**src/rtl/lcd_value_display_if.sv**
```systemverilog
// Value handshake between an arithmetic source and the LCD value writer.
// The source drives val/val_valid; the writer reports val_ready and busy.
interface lcd_value_display_if #(
  parameter int unsigned VAL_W = 8
) ();
  logic [VAL_W-1:0] val;
  logic             val_valid;
  logic             val_ready;
  logic             busy;

  modport master (
    output val,
    output val_valid,
    input  val_ready,
    input  busy
  );

  modport slave (
    input  val,
    input  val_valid,
    output val_ready,
    output busy
  );
endinterface

```
**src/rtl/lcd_value_display.sv**
```systemverilog
// HD44780 8-bit writer: init sequence, fixed "Result =" label on line 1 and an unsigned
// value as zero-padded decimal on line 2, converted sequentially by double dabble.
module lcd_value_display #(
  parameter int unsigned VAL_W    = 8,
  parameter int unsigned DIGITS   = 3,
  parameter int unsigned STEP_CYC = 50000,
  parameter int unsigned CLR_CYC  = 100000,
  parameter int unsigned PWR_CYC  = 1000000
) (
  input  logic               in_Clk,
  input  logic               in_Rst_n,
  lcd_value_display_if.slave vbus,
  output logic               lcd_rs,
  output logic               lcd_e,
  output logic [7:0]         data
);

  // Decimal digits needed to hold 2^VAL_W - 1.
  function automatic int unsigned calc_nb(input int unsigned w);
    int unsigned m;
    int unsigned n;
    m = (32'd1 << w) - 32'd1;
    n = 0;
    for (int i = 0; i < 6; i++) begin
      if (m != 0) begin
        m = m / 10;
        n = n + 1;
      end
    end
    return n;
  endfunction

  localparam int unsigned NB    = calc_nb(VAL_W);
  localparam int unsigned BW    = 4 * NB;
  localparam int unsigned SW    = (STEP_CYC > 2) ? $clog2(STEP_CYC) : 1;
  localparam int unsigned OvfSh = 4 * DIGITS;

  localparam logic [SW-1:0] SLast    = SW'(STEP_CYC - 1);
  localparam logic [SW-1:0] SHalf    = SW'(STEP_CYC / 2);
  localparam logic [31:0]   PwrLast  = (PWR_CYC > 0) ? 32'(PWR_CYC - 1) : 32'd0;
  localparam logic [31:0]   ClrLast  = (CLR_CYC > 0) ? 32'(CLR_CYC - 1) : 32'd0;
  localparam logic [31:0]   ConvLast = 32'(VAL_W - 1);
  localparam logic [3:0]    L1Last   = 4'd8;
  localparam logic [3:0]    L2Last   = 4'(DIGITS);
  localparam logic [63:0]   Label    = "Result =";

  typedef enum logic [2:0] {
    StPwr, StInit, StClrw, StLine1, StConv, StLine2, StIdle
  } state_e;

  state_e           state_q, state_d;
  logic [31:0]      wcnt_q, wcnt_d;
  logic [SW-1:0]    s_q, s_d;
  logic [3:0]       idx_q, idx_d;
  logic [VAL_W-1:0] cap_q, cap_d;
  logic [VAL_W-1:0] bin_q, bin_d;
  logic [BW-1:0]    bcd_q, bcd_d;
  logic             rs_q, rs_d;
  logic             e_q, e_d;
  logic [7:0]       data_q, data_d;
  logic             ready_q, ready_d;
  logic             busy_q, busy_d;

  logic                  slot_last;
  logic                  is_slot;
  logic [BW+VAL_W-1:0]   dd;
  logic [23:0]           bcd_ext;
  logic                  ovf;
  logic [2:0]            pos;
  logic [3:0]            digit;
  logic [8:0]            ch;

  // One double-dabble step: add 3 to every digit >= 5, then shift {bcd, bin} left.
  function automatic logic [BW+VAL_W-1:0] dabble(input logic [BW-1:0]    b,
                                                 input logic [VAL_W-1:0] v);
    logic [BW-1:0] t;
    t = b;
    for (int i = 0; i < int'(NB); i++) begin
      if (t[4*i +: 4] >= 4'd5) t[4*i +: 4] = t[4*i +: 4] + 4'd3;
    end
    return {t, v} << 1;
  endfunction

  assign slot_last = (s_q == SLast);

  always_comb begin
    state_d = state_q;
    wcnt_d  = wcnt_q;
    s_d     = s_q;
    idx_d   = idx_q;
    cap_d   = cap_q;
    bin_d   = bin_q;
    bcd_d   = bcd_q;
    dd      = dabble(bcd_q, bin_q);
    case (state_q)
      StPwr: begin
        if (wcnt_q >= PwrLast) begin
          state_d = StInit;
          wcnt_d  = '0;
          s_d     = '0;
          idx_d   = '0;
        end else begin
          wcnt_d = wcnt_q + 32'd1;
        end
      end
      StInit, StLine1, StLine2: begin
        if (!slot_last) begin
          s_d = s_q + 1'b1;
        end else begin
          s_d   = '0;
          idx_d = idx_q + 4'd1;
          if (state_q == StInit && idx_q == 4'd3) begin
            idx_d   = '0;
            wcnt_d  = '0;
            state_d = (CLR_CYC == 0) ? StLine1 : StClrw;
          end else if (state_q == StLine1 && idx_q == L1Last) begin
            state_d = StConv;
            wcnt_d  = '0;
            bin_d   = cap_q;
            bcd_d   = '0;
          end else if (state_q == StLine2 && idx_q == L2Last) begin
            state_d = StIdle;
          end
        end
      end
      StClrw: begin
        if (wcnt_q >= ClrLast) begin
          state_d = StLine1;
          s_d     = '0;
          idx_d   = '0;
        end else begin
          wcnt_d = wcnt_q + 32'd1;
        end
      end
      StConv: begin
        {bcd_d, bin_d} = dd;
        if (wcnt_q >= ConvLast) begin
          state_d = StLine2;
          s_d     = '0;
          idx_d   = '0;
        end else begin
          wcnt_d = wcnt_q + 32'd1;
        end
      end
      StIdle: begin
        if (vbus.val_valid) begin
          cap_d   = vbus.val;
          bin_d   = vbus.val;
          bcd_d   = '0;
          wcnt_d  = '0;
          state_d = StConv;
        end
      end
      default: state_d = StPwr;
    endcase
  end

  // Character for the slot about to be (or being) driven; bcd_q is final during LINE2.
  always_comb begin
    bcd_ext = 24'(bcd_q);
    ovf     = (bcd_ext >> OvfSh) != 24'd0;
    pos     = 3'(DIGITS) - idx_d[2:0];
    digit   = 4'(bcd_ext >> {pos, 2'b00});
    ch      = 9'h000;
    case (state_d)
      StInit: begin
        case (idx_d[1:0])
          2'd0:    ch = 9'h038;
          2'd1:    ch = 9'h00C;
          2'd2:    ch = 9'h006;
          default: ch = 9'h001;
        endcase
      end
      StLine1: ch = (idx_d == 4'd0) ? 9'h080 : {1'b1, 8'(Label >> {4'd8 - idx_d, 3'b000})};
      StLine2: ch = (idx_d == 4'd0) ? 9'h0C0 : {1'b1, (ovf ? 8'h23 : (8'h30 + {4'h0, digit}))};
      default: ch = 9'h000;
    endcase
  end

  always_comb begin
    is_slot = (state_d == StInit) || (state_d == StLine1) || (state_d == StLine2);
    rs_d    = rs_q;
    data_d  = data_q;
    if (is_slot && s_d == '0) begin
      rs_d   = ch[8];
      data_d = ch[7:0];
    end
    e_d     = is_slot && (s_d != '0) && (s_d <= SHalf);
    ready_d = (state_d == StIdle);
    busy_d  = (state_d != StIdle);
  end

  always_ff @(posedge in_Clk or negedge in_Rst_n) begin
    if (!in_Rst_n) begin
      state_q <= StPwr;
      wcnt_q  <= '0;
      s_q     <= '0;
      idx_q   <= '0;
      cap_q   <= '0;
      bin_q   <= '0;
      bcd_q   <= '0;
      rs_q    <= 1'b0;
      e_q     <= 1'b0;
      data_q  <= 8'h00;
      ready_q <= 1'b0;
      busy_q  <= 1'b1;
    end else begin
      state_q <= state_d;
      wcnt_q  <= wcnt_d;
      s_q     <= s_d;
      idx_q   <= idx_d;
      cap_q   <= cap_d;
      bin_q   <= bin_d;
      bcd_q   <= bcd_d;
      rs_q    <= rs_d;
      e_q     <= e_d;
      data_q  <= data_d;
      ready_q <= ready_d;
      busy_q  <= busy_d;
    end
  end

  assign lcd_rs         = rs_q;
  assign lcd_e          = e_q;
  assign data           = data_q;
  assign vbus.val_ready = ready_q;
  assign vbus.busy      = busy_q;

endmodule

```
**src/flat_wrapper.sv**
```systemverilog
// flat-port wrapper written by rule: the top's interface ports become plain ports
module lcd_value_display_flat 
#(
  parameter int unsigned VAL_W    = 8,
  parameter int unsigned DIGITS   = 3,
  parameter int unsigned STEP_CYC = 50000,
  parameter int unsigned CLR_CYC  = 100000,
  parameter int unsigned PWR_CYC  = 1000000
)
  (in_Clk, in_Rst_n, lcd_rs, lcd_e, data, vbus_val, vbus_val_valid, vbus_val_ready, vbus_busy);
  lcd_value_display_if #(.VAL_W(VAL_W)) vbus_i ();
  input  logic in_Clk;
  input  logic in_Rst_n;
  output logic lcd_rs;
  output logic lcd_e;
  output logic [7:0] data;
  input wire logic [$bits(vbus_i.val)-1:0] vbus_val;
  input wire logic [$bits(vbus_i.val_valid)-1:0] vbus_val_valid;
  output wire logic [$bits(vbus_i.val_ready)-1:0] vbus_val_ready;
  output wire logic [$bits(vbus_i.busy)-1:0] vbus_busy;
  assign vbus_i.val = vbus_val;
  assign vbus_i.val_valid = vbus_val_valid;
  assign vbus_val_ready = vbus_i.val_ready;
  assign vbus_busy = vbus_i.busy;
  lcd_value_display #(.VAL_W(VAL_W), .DIGITS(DIGITS), .STEP_CYC(STEP_CYC), .CLR_CYC(CLR_CYC), .PWR_CYC(PWR_CYC)) u_core (.in_Clk(in_Clk), .in_Rst_n(in_Rst_n), .vbus(vbus_i), .lcd_rs(lcd_rs), .lcd_e(lcd_e), .data(data));
endmodule
```
**config.mk**
```make
export PLATFORM = asap7
export DESIGN_NAME = lcd_value_display_flat
export DESIGN_NICKNAME = d
export VERILOG_FILES = /design/src/rtl/lcd_value_display_if.sv /design/src/rtl/lcd_value_display.sv /design/src/flat_wrapper.sv
export SDC_FILE = /design/constraint.sdc
export NUM_CORES = 1
export LEC_CHECK = 0
export ABC_AREA = 1
export BUFFER_PORTS_ARGS = -buffer_cell BUFx2_ASAP7_75t_R
export CAP_MARGIN = 10
export CORE_AREA = 1.2 1.2 14.2 14.4
export CORNER = TC
export DETAILED_ROUTE_END_ITERATION = 6
export DIE_AREA = 0 0 15.4 15.6
export GPL_TIMING_DRIVEN = 0
export PLACE_DENSITY = 0.87
export SYNTH_ARGS = -nofsm -noshare
export SYNTH_HDL_FRONTEND = slang
export SYNTH_SLANG_ARGS = --single-unit
```
**constraint.sdc**
```tcl
# times in ps, capacitances in fF
create_clock -name in_Clk -period 460 [get_ports in_Clk]
set_clock_uncertainty 15 [all_clocks]
set_input_delay 23 -clock in_Clk [delete_from_list [all_inputs] [get_ports in_Clk]]
set_output_delay 23 -clock in_Clk [all_outputs]
set_load 2 [all_outputs]
```
# Word level (Yosys, flattened, before mapping)
# Cells that the tools add are included.
# totals
register_bits,95
wordCells,117
input_bits,11
output_inout_bits,12
# classes
addsub,9
magnitude_cmp,7
shift,2
n_eq_ne,23
n_mux,45
n_reduce_logical,19
# op_table
operator,n
32-bit 2-to-1 mux,7
32-bit one-hot mux with 5 select lines,1
16-bit 2-to-1 mux,4
16-bit one-hot mux with 4 select lines,1
63-bit by 7-bit >> shifter with 8-bit output (first input constant),1
12-bit 2-to-1 mux,4
12-bit one-hot mux with 3 select lines,1
32-bit by 1-bit adder with 32-bit output (second input constant),1
32-bit by 17-bit >= comparator with 1-bit output (second input constant),1
32-bit by 20-bit >= comparator with 1-bit output (second input constant),1
32-bit by 3-bit >= comparator with 1-bit output (second input constant),1
8-bit 2-to-1 mux,4
4-bit 2-to-1 mux,7
3-bit 2-to-1 mux,9
9-bit one-hot mux with 3 select lines,1
8-bit one-hot mux with 3 select lines,1
9-bit 2-to-1 mux,2
6-bit one-hot mux with 3 select lines,1
16-bit by 1-bit adder with 16-bit output (second input constant),1
16-bit equality test (second input constant),1
16-bit by 15-bit <= comparator with 1-bit output (second input constant),1
16-bit zero test,1
4-bit one-hot mux with 4 select lines,1
16-bit nonzero test,1
other kinds (31),51

# Depth between registers and ports, before layout
# Gate-level depths: netlist of the first run.
# depth
word_depth,12
mapped_depth,17
depth_no_buf,16

# Worst setup path after synthesis of the first run
# No wires, ideal clock.
# synth_path
kind,register to register
from,reg u_core.wcnt_q[12]
to,"reg u_core.data_q[2], in the netlist u_core.data[2]"
synth_period_minus_slack_ps,460.0
t_required_ps,422.1
path_stages_with_launch,18
setup_slack_ps,0.0
t_arrival_ps,422.1
n_path_buf,2
setup_ps,22.9
path_cell_list,DFFASRHQNx1 NAND2x2 NOR2x2 NAND2x2 NOR2x1 NAND2x1 NAND3x1 OAI21x1 NOR3x2 BUFx12f AOI21x1 NOR2x2 NAND3x1 NOR2x2 NAND2x2 BUFx12f NAND2x1 OAI21x1
# synth_between
elab_cells_between_ends,35
classes_between,add/sub: 3; order compare: 3; eq/ne: 5; shift: 2; mux: 16; reduce/logical: 6
# synth_lines
element,line_no,text
from (decl),lcd_value_display.sv:52,"logic [31:0] wcnt_q, wcnt_d;"
from (signal assigned),lcd_value_display.sv:209,wcnt_q <= wcnt_d;
32-bit by 3-bit >= comparator with 1-bit output (tied with other cells),lcd_value_display.sv:137,if (wcnt_q >= ConvLast) begin
16-bit 2-to-1 mux (on tied branches),"lcd_value_display.sv:137, lcd_value_display.sv:97, lcd_value_display.sv:127",
16-bit one-hot mux with 4 select lines (*),lcd_value_display.sv:95,case (state_q)
net u_core.s_d[3],lcd_value_display.sv:53,"logic [SW-1:0] s_q, s_d;"
16-bit zero test (*),lcd_value_display.sv:184,if (is_slot && s_d == '0) begin
1-bit logical AND (*),lcd_value_display.sv:184,
to (signal assigned),lcd_value_display.sv:217,data_q <= data_d;
to (decl),lcd_value_display.sv:60,"logic [7:0] data_q, data_d;"
# Mark *: on every way through the listed nets, which the timed path passes. The rest lies on a longest branch.
# A chain may end at the register's enable or synchronous reset.

# Worst setup path in the final report of the first run
# layout_path
from,reg u_core.wcnt_q[9]
to,"reg u_core.data_q[7], in the netlist u_core.data[7]"
# The elaborated chain is that of the path after synthesis.

==> reports/results.tsv, run 1 <==
stage	metric	value	unit
sta	RSZ-0062 raised after global routing	yes	
yosys	synthesis-stage register bit count	95	
worst_setup_path	CP top delay family	simple AND/OR/NAND/NOR gates	
pwr	pwr/cell area	2960	nW/um^2
worst_setup_path	Crit Path Category	flop to flop	
layout	nets	956	
floorplanning	die area	240	sq um
detailed_routing	wirelength, routed	1700	microns
sta	Max transition margin	60.8	%
global_route	Congestion Overflow GR	0	
worst_setup_path	Bufs and invs on worst path	2	
detailed_routing	via/cell ratio	6.48	
clock_network	Reg clk slew, reported paths	33	ps
clock_network	CTS sink cnt	95	
detailed_routing	WL/cell	1.62	microns
worst_setup_path	worst path required time	496	ps
floorplanning	Core Region	167	sq um
detailed_routing	post-route ant nets	0	
yosys	Yosys cell types	36	
layout	most frequent cells in the layout	INVx1, NAND2x1, NOR2x1, DFFASRHQNx1, TIEHIx1	
worst_setup_path	slowest CP cell	DFFASRHQNx1	
place	Placer Congestion	0.561	
place	Post-DP Area	103	sq um
layout	most common cell after layout, fill and taps aside	INVx1	
floorplanning	initial cell density of the core	56.2	%
yosys	Yosys top cell by area	DFFASRHQNx1	
detailed_routing	routed vias	6773	
outcome	run status	completed	
detailed_routing	first-pass iteration count of the detailed router	4	
yosys	Synth warnings	1	
place	port buffer count	22	
worst_setup_path	CP peak stage delay	84	ps
global_route	GRT Total Usage	8.53	%
clock_network	# H-tree levels	3	
layout	area delta synth->final	20.9	%
sta	worst slew pin tran	125	ps
pwr	peak supply drop	1.50	mV
yosys	synthesized area	93.9	sq um
yosys	Syn Area/Cell	0.129	sq um
sta	Final Hold Fails	0	
layout	area of all placed cells without fillers	114	sq um
worst_setup_path	CP arrival	491	ps
layout	fin util	67.9	%
yosys	Yosys top cell area share	38.3	%
hold_path	Hold/Removal Path Class	input pin to flop	
global_route	largest net degree at the start of global routing	36	
yosys	Synth Instances	727	
detailed_routing	drt drc	0	
worst_setup_path	crit-path cells	NOR2x1, NAND2x1, NOR2x1, NAND2x1, NAND3x1, OAI21x1, NOR3x2, BUFx12f, OAI21x1, NOR2x2, NAND3x1, NOR2x2, NAND2x2, BUFx6f, NAND2x1, OAI21x1	
yosys	ranking of synthesized cells by area	DFFASRHQNx1, NAND2x1, NOR2x1	
yosys	Post-synth ARST share	100	%
run	MaxCap Viol Count	0	
layout	Ant. Diodes	0	
clock_network	CTS tree	built	
yosys	Seq/Total Area, Yosys	38.3	%
place	post-DP HPWL	1220	microns
sta	final slew viol count	0	
layout	fillers	773	
clock_network	Max clock buf depth	2	
layout	footprint of the multi-input gates	50.7	sq um
floorplanning	DIE WIDTH	15.4	microns
clock_network	Inserted Clock Buffers	9	
sta	Tmin final	455	ps
global_route	first-pass GRT wire length	2760	microns
floorplanning	Ports	23	
clock_network	clk root buf	BUFx4	
floorplanning	die height	15.6	microns
layout	FF/Latch Area	36.0	sq um
sta	Final setup viols	0	
clock_network	clock latency on the worst-skew pair	68	ps
worst_setup_path	CP max FO	10	
worst_setup_path	R2R Setup Slk	5	ps
global_route	vias in the first global route	6100	
yosys	Most used DFF post-synth	DFFASRHQNx1	
worst_setup_path	crit path launch type	flop	
floorplanning	Rows	48	
pwr	Pleak	106	nW
sta	highest clock rate	2.20	GHz
detailed_routing	First DRT Iteration DRCs	115	
sta	Final Cycle Share	98.8	%
worst_setup_path	Worst Setup End Kind	flop	
layout	share of layout cells above drive strength 1	25.7	%
-- cell usage after synthesis (all sizes together) (3+ instances only) --
library cell  number
OAI21             40
DFFASRHQN         95
AO32              12
XOR2               4
NOR2             108
AND3              29
OR3                8
NAND2            116
NOR3              11
AO21              36
AO221              7
BUF               20
OA21              21
INV              124
AO22               3
OR2                3
AOI22              3
AOI211             4
AND2              27
AOI21             35
NAND3             15
-- final cells by class --
cell class	instances	area share [%]
Multi-Input combinational cell	487	44.7
Tap cell	96	2.47
Inverter	124	4.94
Clock buffer	10	0.989
Buffer	20	2.02
Timing Repair Buffer	113	8.73
Clock inverter	6	0.809
Tie cell	95	3.66
Sequential cell	95	31.7
-- tightest hold or removal path, delay by kind of cell --
family	cells	cell delay, ps
buffers and inverters	4	67
AO/OA/AOI/OAI	1	19
-- sequential cells by signal, summed over array words and instances (netlist names) --
register	flops
u_core.data	8
u_core.vbus.val_ready	1
u_core.bcd_q	12
u_core.vbus.busy	1
u_core.s_q	16
u_core.bin_q	8
u_core.cap_q	8
u_core.lcd_rs	1
u_core.wcnt_q	32
u_core.state_q	3
u_core.lcd_e	1
u_core.idx_q	4
-- routing by layer --
layer | routed length, microns | global-route usage (%) | up-vias
M4 | 152 | 1.54 | 20
M1 | - | - | 2663
M5 | 25 | 1.98 | 0
M7 | 0 | 0 | -
M2 | 620 | 19.7 | 3715
M3 | 897 | 18.1 | 375
M6 | 0 | 0 | 0
-- cell families after synthesis --
logic type / Yosys count / share of synthesized area, %
simple gates: 321 / 33.5
buf+inv: 144 / 8.10
xor+xnor: 4 / 0.683
other cells: 1 / 0.0466
flops: 95 / 38.3
compound gates: 162 / 19.4
-- path summary, 6_finish.rpt --
| path | from | endpoint | depth (start not counted) |
|---|---|---|---|
| setup reg to reg | u_core.wcnt_q[9] | u_core.data[7] | 16 |
| hold / removal | vbus_val[5] | u_core.cap_q[5] | 5 |
| min in group asynchronous | in_Rst_n | u_core.data[5] | 5 |
| setup / recovery | u_core.wcnt_q[9] | u_core.data[7] | 16 |
| hold reg to reg | u_core.wcnt_q[21] | u_core.wcnt_q[21] | 1 |
| max in group asynchronous | in_Rst_n | u_core.vbus.busy | 6 |
-- stage by stage --
step           setup WS [ps]  power (mW)  instances  TNS (ps)  hold slack (ps)
2_1_floorplan         0.0355       0.180        821         0            -18.7
3_3_place_gp           -38.4       0.187        939      -698             33.8
3_5_place_dp           -45.2       0.188        941      -829             22.3
4_1_cts               -0.829       0.336       1011     -1.03             3.08
5_1_grt                -9.33       0.344       1046     -84.6             1.08
6_report                5.41       0.336       1046         0             5.10
-- report_power, final --
part | internal (mW) | switching [mW] | total (mW)
combinational | 0.00509 | 0.0122 | 0.0174
sequential | 0.168 | 0 | 0.168
clock | 0.0544 | 0.0959 | 0.150
total | 0.227 | 0.108 | 0.336
-- repair_timing --
item	4_1_cts	5_1_grt
setup buffers	24	33
resized for setup	10	14
hold endpoints to repair	118	0
pin swaps	12	22
cloned	0	2
hold buffers	30	0
endpoints found under the setup margin	35	34
Power figures use the tool's default switching activity.
==> run 2: changes to the inputs <==
Settings changed: ABC_AREA 1 to unset, CORE_AREA 1.2 1.2 14.2 14.4 to 1.2 1.2 14.1 14.3, DIE_AREA 0 0 15.4 15.6 to 0 0 15.3 15.5.
==> reports/results.tsv, run 2 <==
stage	metric	value	unit	change
yosys	compound-cell area share of the yosys netlist	25.3	%	+5.9 points
worst_setup_path	worst path required time	498	ps	+2 ps
worst_setup_path	Crit Path Category	flop to flop		
layout	fin util	69.5	%	+1.6 points
layout	Top reg by flops	u_core.wcnt_q		
sta	worst slew pin tran	109	ps	-16.5 ps
place	Placer Congestion	0.614		+9.6%
yosys	Post-synth ARST share	100	%	unchanged
floorplanning	Core Region	163	sq um	-2.5%
detailed_routing	First DRT Iteration DRCs	242		+110%
clock_network	CTS sink cnt	95		unchanged
clock_network	clock latency on the worst-skew pair	69	ps	about the same
place	placed cell count	878		-6.7%
global_route	vias in the first global route	6513		+6.8%
clock_network	# H-tree levels	3		unchanged
outcome	run status	complete, but fails checks		
yosys	Simple-Gate Fraction of Synth Area	27.3	%	-6.1 points
global_route	M3 Use GR	21.8	%	+3.7 points
yosys	Synth warnings	1		unchanged
detailed_routing	first-pass iteration count of the detailed router	6		+2
floorplanning	DIE WIDTH	15.3	microns	-0.65%
place	port buffer count	22		unchanged
detailed_routing	post-route ant nets	0		unchanged
hold_path	Hold/Removal Path Class	input pin to flop		
yosys	post-synthesis xor/xnor area fraction	2.07	%	+1.4 points
yosys	synthesis-stage register bit count	95		unchanged
run	MaxCap Viol Count	0		unchanged
floorplanning	die height	15.5	microns	-0.64%
worst_setup_path	CP peak stage delay	64	ps	-20 ps
outcome	violated checks	negative setup slack		
worst_setup_path	crit path launch type	flop		
detailed_routing	WL/cell	1.98	microns	+22%
worst_setup_path	slowest CP cell	DFFASRHQNx1		
clock_network	Max clock buf depth	2		unchanged
global_route	first-pass GRT wire length	3170	microns	+15%
detailed_routing	wirelength, routed	1940	microns	+14%
layout	number of flip-flops in the largest register	32		unchanged
layout	Finished Layout Cells	981		-6.2%
place	post-DP HPWL	1330	microns	+8.9%
pwr	peak supply drop	1.53	mV	+1.6%
yosys	Seq/Total Area, Yosys	38.8	%	+0.43 points
layout	area delta synth->final	22.0	%	
worst_setup_path	CP top delay family	simple AND/OR/NAND/NOR gates		
worst_setup_path	CP max FO	6		-4
layout	Ant. Diodes	0		unchanged
clock_network	CTS tree	built		
global_route	M4 Track Usage GR	1.63	%	+0.092 points
detailed_routing	drt drc	0		unchanged
detailed_routing	routed vias	7277		+7.4%
sta	final slew viol count	0		unchanged
sta	Tmin final	469	ps	+14.6 ps
clock_network	clk root buf	BUFx4		
sta	setup ws final	-9.20	ps	-14.6 ps
worst_setup_path	CP arrival	507	ps	+16 ps
yosys	Syn Area/Cell	0.139	sq um	+8.0%
sta	hold_ws	6.17	ps	+1.08 ps
yosys	Yosys top cell by area	DFFASRHQNx1		
layout	Largest regs	u_core.wcnt_q: 32 flops, u_core.s_q: 16 flops, u_core.bcd_q: 12 flops		
global_route	largest net degree at the start of global routing	46		+28%
layout	share of layout cells above drive strength 1	38.8	%	+13 points
floorplanning	initial cell density of the core	57.0	%	+0.80 points
worst_setup_path	crit-path cells	BUFx6f, AND5x2, AND5x2, AOI211x1, BUFx3, OR4x1, AND3x4, INVx4, AND3x1, AO32x2, BUFx3, AO31x2, OA31x2		
pwr	pwr/cell area	2970	nW/um^2	+0.56%
sta	Final setup viols	8		+8
global_route	GRT Total Usage	10.1	%	+1.6 points
worst_setup_path	Bufs and invs on worst path	4		+2
clock_network	Inserted Clock Buffers	9		unchanged
sta	Final Hold Fails	0		unchanged
worst_setup_path	Worst Setup End Kind	flop		
clock_network	Reg clk slew, reported paths	32	ps	about the same
layout	nets	893		-6.6%
yosys	top-count cell post-synth	DFFASRHQNx1		
yosys	synthesized area	92.9	sq um	-1.1%
global_route	GR M2 Demand/Resource	23.1	%	+3.4 points
layout	most frequent cells in the layout	DFFASRHQNx1, TIEHIx1, BUFx2		
floorplanning	Ports	23		unchanged
floorplanning	Rows	47		-2.1%
yosys	Yosys top cell area share	38.8	%	+0.43 points
yosys	Yosys cell types	38		+5.6%
layout	area of all placed cells without fillers	113	sq um	-0.21%
sta	Fin Setup TNS	-49.8	ps	-49.8 ps
yosys	Synth Instances	666		-8.4%
global_route	GRT Max-Usage Layer	M2		
yosys	largest family of logic cells by synthesized area	simple AND/OR/NAND/NOR gates		
floorplanning	die area	237	sq um	-1.3%
pwr	Pleak	113	nW	+5.8%
sta	highest clock rate	2.13	GHz	-3.1%
yosys	Most used DFF post-synth	DFFASRHQNx1		
sta	RSZ-0062 raised after global routing	yes		
yosys	top cells by count, synth	DFFASRHQNx1, INVx1, NAND2x1		
yosys	ranking of synthesized cells by area	DFFASRHQNx1, NAND2x1, OA31x2		
global_route	Congestion Overflow GR	0		unchanged
place	Post-DP Area	103	sq um	-0.34%
yosys	Adder-Cell Fraction of Synth Area	0	%	unchanged
sta	Final Cycle Share	102	%	+3.2 points
detailed_routing	via/cell ratio	7.42		+15%
sta	Max transition margin	65.9	%	+5.1 points
[run 2: through the flow]
stage                     worst slack, ps  power [mW]
after detailed placement            -64.9       0.202
after floorplan                     -32.6       0.193
after CTS                           -3.79       0.338
final                               -9.20       0.337
after global routing                -17.5       0.348
after global placement              -61.0       0.200
[run 2: where the power goes]
part / internal, mW / total [mW] / switching, mW
Combinational: 0.00923 / 0.0234 / 0.0141
Clock: 0.0445 / 0.136 / 0.0914
Sequential: 0.177 / 0.177 / 0.000933
Total: 0.230 / 0.337 / 0.106
[run 2: path summary, 6_finish.rpt]
kind	startpoint	to	slack (ps)	depth (start not counted)
max	u_core.wcnt_q[13]	u_core.data[0]	-9	13
min	vbus_val[0]	u_core.bin_q[0]	6	6
max reg2reg	u_core.wcnt_q[13]	u_core.data[0]	-9	13
min reg2reg	u_core.data[7]	u_core.data[7]	42	1
max in group asynchronous	in_Rst_n	u_core.vbus.busy	319	6
min in group asynchronous	in_Rst_n	u_core.bcd_q[7]	12	5
[run 2: timing repair]
item / in CTS / in global routing
resized for setup: 33 / 7
hold endpoints to repair: 104 / 0
setup buffers: 51 / 8
pin swaps: 17 / 10
gates cloned: 2 / 0
hold buffers: 29 / 0
endpoints found under the setup margin: 16 / 14
[run 2: final cells by class]
type	count	area [sq um]
multi-input cells	464	52.2
fillers	726	49.8
flip-flops and latches	95	36.0
repair buffers	113	10.0
tie cells	95	4.16
inverters	70	3.22
plain buffers	34	3.18
well taps	94	2.74
clock buffers	9	0.919
clock inverters	7	0.904
[run 2: cell families (layout without fill, tap and decap cells)]
| kind of cell | Yosys count | count (layout) |
|---|---|---|
| AOI/OAI and AO/OA | 184 | 184 |
| and+or+nand+nor | 267 | 268 |
| buffers and inverters | 107 | 233 |
| DFF | 95 | 95 |
| xor gates and xnor gates | 12 | 12 |
| other | 1 | 95 |
[run 2: worst min-delay path: stages]
cell	delay (ps)
BUFx2	15
BUFx2	19
INVx1	8
OR3x1	13
OA211x2	23
AOI21x1	8
[run 2: layer usage]
layer	vias to the layer above	part of all wire, %	wire length [microns]
M1	2690	-	-
M2	4022	33	643
M3	522	54	1040
M4	43	11	216
M5	0	2.2	43
M6	0	0	0
M7	-	0	0
==> run 3: changes to the inputs <==
Settings changed: RECOVER_POWER set to 25.
==> reports/results.tsv, run 3 (synthesized netlist as in run 2, its figures left out) <==
stage	metric	value	unit	change
worst_setup_path	CP peak stage delay	64	ps	about the same
sta	hold_ws	6.08	ps	-0.0952 ps
floorplanning	initial cell density of the core	57.0	%	unchanged
global_route	first-pass GRT wire length	3170	microns	unchanged
sta	Max transition margin	33.7	%	-32 points
worst_setup_path	Worst Setup End Kind	flop		
detailed_routing	First DRT Iteration DRCs	242		unchanged
hold_path	Hold/Removal Path Class	input pin to flop		
sta	worst slew pin tran	212	ps	+103 ps
outcome	run status	complete, but fails checks		
global_route	vias in the first global route	6513		unchanged
sta	Fin Setup TNS	-51.9	ps	-2.09 ps
layout	nets	893		unchanged
pwr	cell-internal power	0.229	mW	-0.41%
global_route	Congestion Overflow GR	0		unchanged
pwr	peak supply drop	1.53	mV	about the same
pwr	Pleak	112	nW	-0.61%
worst_setup_path	CP arrival	508	ps	about the same
pwr	pwr/cell area	2970	nW/um^2	about the same
layout	area of all placed cells without fillers	113	sq um	-0.33%
place	Placer Congestion	0.614		unchanged
pwr	switch share	31.6	%	about the same
sta	highest clock rate	2.13	GHz	-0.11%
sta	RSZ-0062 raised after global routing	yes		
global_route	GRT Total Usage	10.1	%	unchanged
clock_network	clock latency on the worst-skew pair	68	ps	about the same
pwr	combinational share of power	6.6	%	-0.3 points
pwr	total power	0.335	mW	-0.40%
detailed_routing	WL/cell	1.98	microns	about the same
clock_network	Inserted Clock Buffers	9		unchanged
layout	Top reg by flops	u_core.wcnt_q		
detailed_routing	wirelength, routed	1940	microns	about the same
worst_setup_path	slowest CP cell	DFFASRHQNx1		
detailed_routing	routed vias	7253		-0.33%
floorplanning	Rows	47		unchanged
worst_setup_path	crit-path cells	BUFx6f, AND5x2, AND5x2, AOI211x1, BUFx3, OR4x1, AND3x4, INVx4, AND3x1, AO32x2, BUFx3, AO31x2, OA31x2		
global_route	largest net degree at the start of global routing	46		unchanged
clock_network	CTS tree	built		
layout	area delta synth->final	21.6	%	
floorplanning	Ports	23		unchanged
place	Post-DP Area	103	sq um	unchanged
detailed_routing	post-route ant nets	0		unchanged
clock_network	Max clock buf depth	2		unchanged
sta	Final setup viols	8		unchanged
floorplanning	Core Region	163	sq um	unchanged
sta	Final Hold Fails	0		unchanged
outcome	violated checks	negative setup slack		
worst_setup_path	worst path required time	498	ps	about the same
sta	final slew viol count	0		unchanged
clock_network	# H-tree levels	3		unchanged
place	port buffer count	22		unchanged
sta	setup ws final	-9.70	ps	-0.505 ps
layout	fillers	730		+0.55%
layout	share of layout cells above drive strength 1	38.8	%	unchanged
layout	Ant. Diodes	0		unchanged
sta	Final Cycle Share	102	%	+0.11 points
layout	Largest regs	u_core.wcnt_q: 32 flops, u_core.s_q: 16 flops, u_core.bcd_q: 12 flops		
pwr	Seq pwr share	52.9	%	+0.2 points
worst_setup_path	Bufs and invs on worst path	4		unchanged
worst_setup_path	Crit Path Category	flop to flop		
run	MaxCap Viol Count	0		unchanged
floorplanning	die area	237	sq um	unchanged
worst_setup_path	CP top delay family	simple AND/OR/NAND/NOR gates		
floorplanning	DIE WIDTH	15.3	microns	unchanged
worst_setup_path	CP max FO	6		unchanged
detailed_routing	first-pass iteration count of the detailed router	6		unchanged
layout	number of flip-flops in the largest register	32		unchanged
worst_setup_path	crit path launch type	flop		
place	dpl ws	-64.9	ps	unchanged
pwr	clock share of power	40.4	%	about the same
detailed_routing	via/cell ratio	7.39		-0.33%
clock_network	clk root buf	BUFx4		
detailed_routing	drt drc	0		unchanged
clock_network	CTS sink cnt	95		unchanged
layout	most frequent cells in the layout	DFFASRHQNx1, TIEHIx1, BUFx2		
pwr	sw power	0.106	mW	-0.37%
sta	Tmin final	470	ps	+0.505 ps
place	post-DP HPWL	1330	microns	unchanged
floorplanning	die height	15.5	microns	unchanged
clock_network	Reg clk slew, reported paths	32	ps	about the same
[run 3: timing repair]
action                                  4_1_cts  5_1_grt
pin swaps                                    17       10
hold endpoints to repair                    104        0
hold buffers                                 29        0
cloned                                        2        0
endpoints found under the setup margin       16       14
gates resized for setup                      33        7
setup buffers                                51        8
[run 3: path summary, 6_finish.rpt]
kind | start | endpoint | slack, ps | cells after the start
worst max register to register | u_core.wcnt_q[13] | u_core.data[0] | -10 | 13
worst max-delay path | u_core.wcnt_q[13] | u_core.data[0] | -10 | 13
min in group asynchronous | in_Rst_n | u_core.bcd_q[7] | 14 | 5
max in group asynchronous | in_Rst_n | u_core.vbus.busy | 317 | 6
worst min register to register | u_core.data[7] | u_core.data[7] | 42 | 1
worst min-delay path | vbus_val[0] | u_core.bin_q[0] | 6 | 6
[run 3: worst reg2reg max path, delay by kind of cell (launching register included)]
kind,cells,stage delay (ps)
buffers and inverters,4,84
DFF,1,64
AOI/OAI and AO/OA,4,116
and+or+nand+nor,5,176
[run 3: layout make-up]
cell class	instances	area, sq um	share of cell area (%)
Timing Repair Buffer	113	9.65	8.55
Multi-Input combinational cell	464	52.2	46.2
Tap cell	94	2.74	2.43
Buffer	34	3.18	2.81
Clock buffer	9	0.919	0.813
Inverter	70	3.22	2.85
Tie cell	95	4.16	3.68
Clock inverter	7	0.904	0.800
Sequential cell	95	36.0	31.9
[run 3: power by group through the flow]
| stage | combinational (mW) | sequential (mW) | clock, mW |
|---|---|---|---|
| detailed placement | 0.0187 | 0.184 | 0 |
| global route | 0.0238 | 0.178 | 0.146 |
| finish | 0.0222 | 0.178 | 0.136 |
| global placement | 0.0162 | 0.184 | 0 |
| CTS | 0.0229 | 0.177 | 0.137 |
| floorplan | 0.00961 | 0.184 | 0 |
[run 3: layer usage]
metal	up-vias	GRT usage [%]	wire, microns
M6	0	0	0
M1	2690	-	-
M7	-	0	0
M5	0	2.49	42
M4	43	1.63	214
M3	509	21.8	1040
M2	4011	23.1	644
[run 3: per-stage QoR]
| step | util (%) | instances |
|---|---|---|
| floorplan | - | 760 |
| global placement | 62.5 | 876 |
| detailed placement | 63.0 | 878 |
| CTS | 69.1 | 975 |
| global route | 69.3 | 981 |
| finish | 69.3 | 981 |
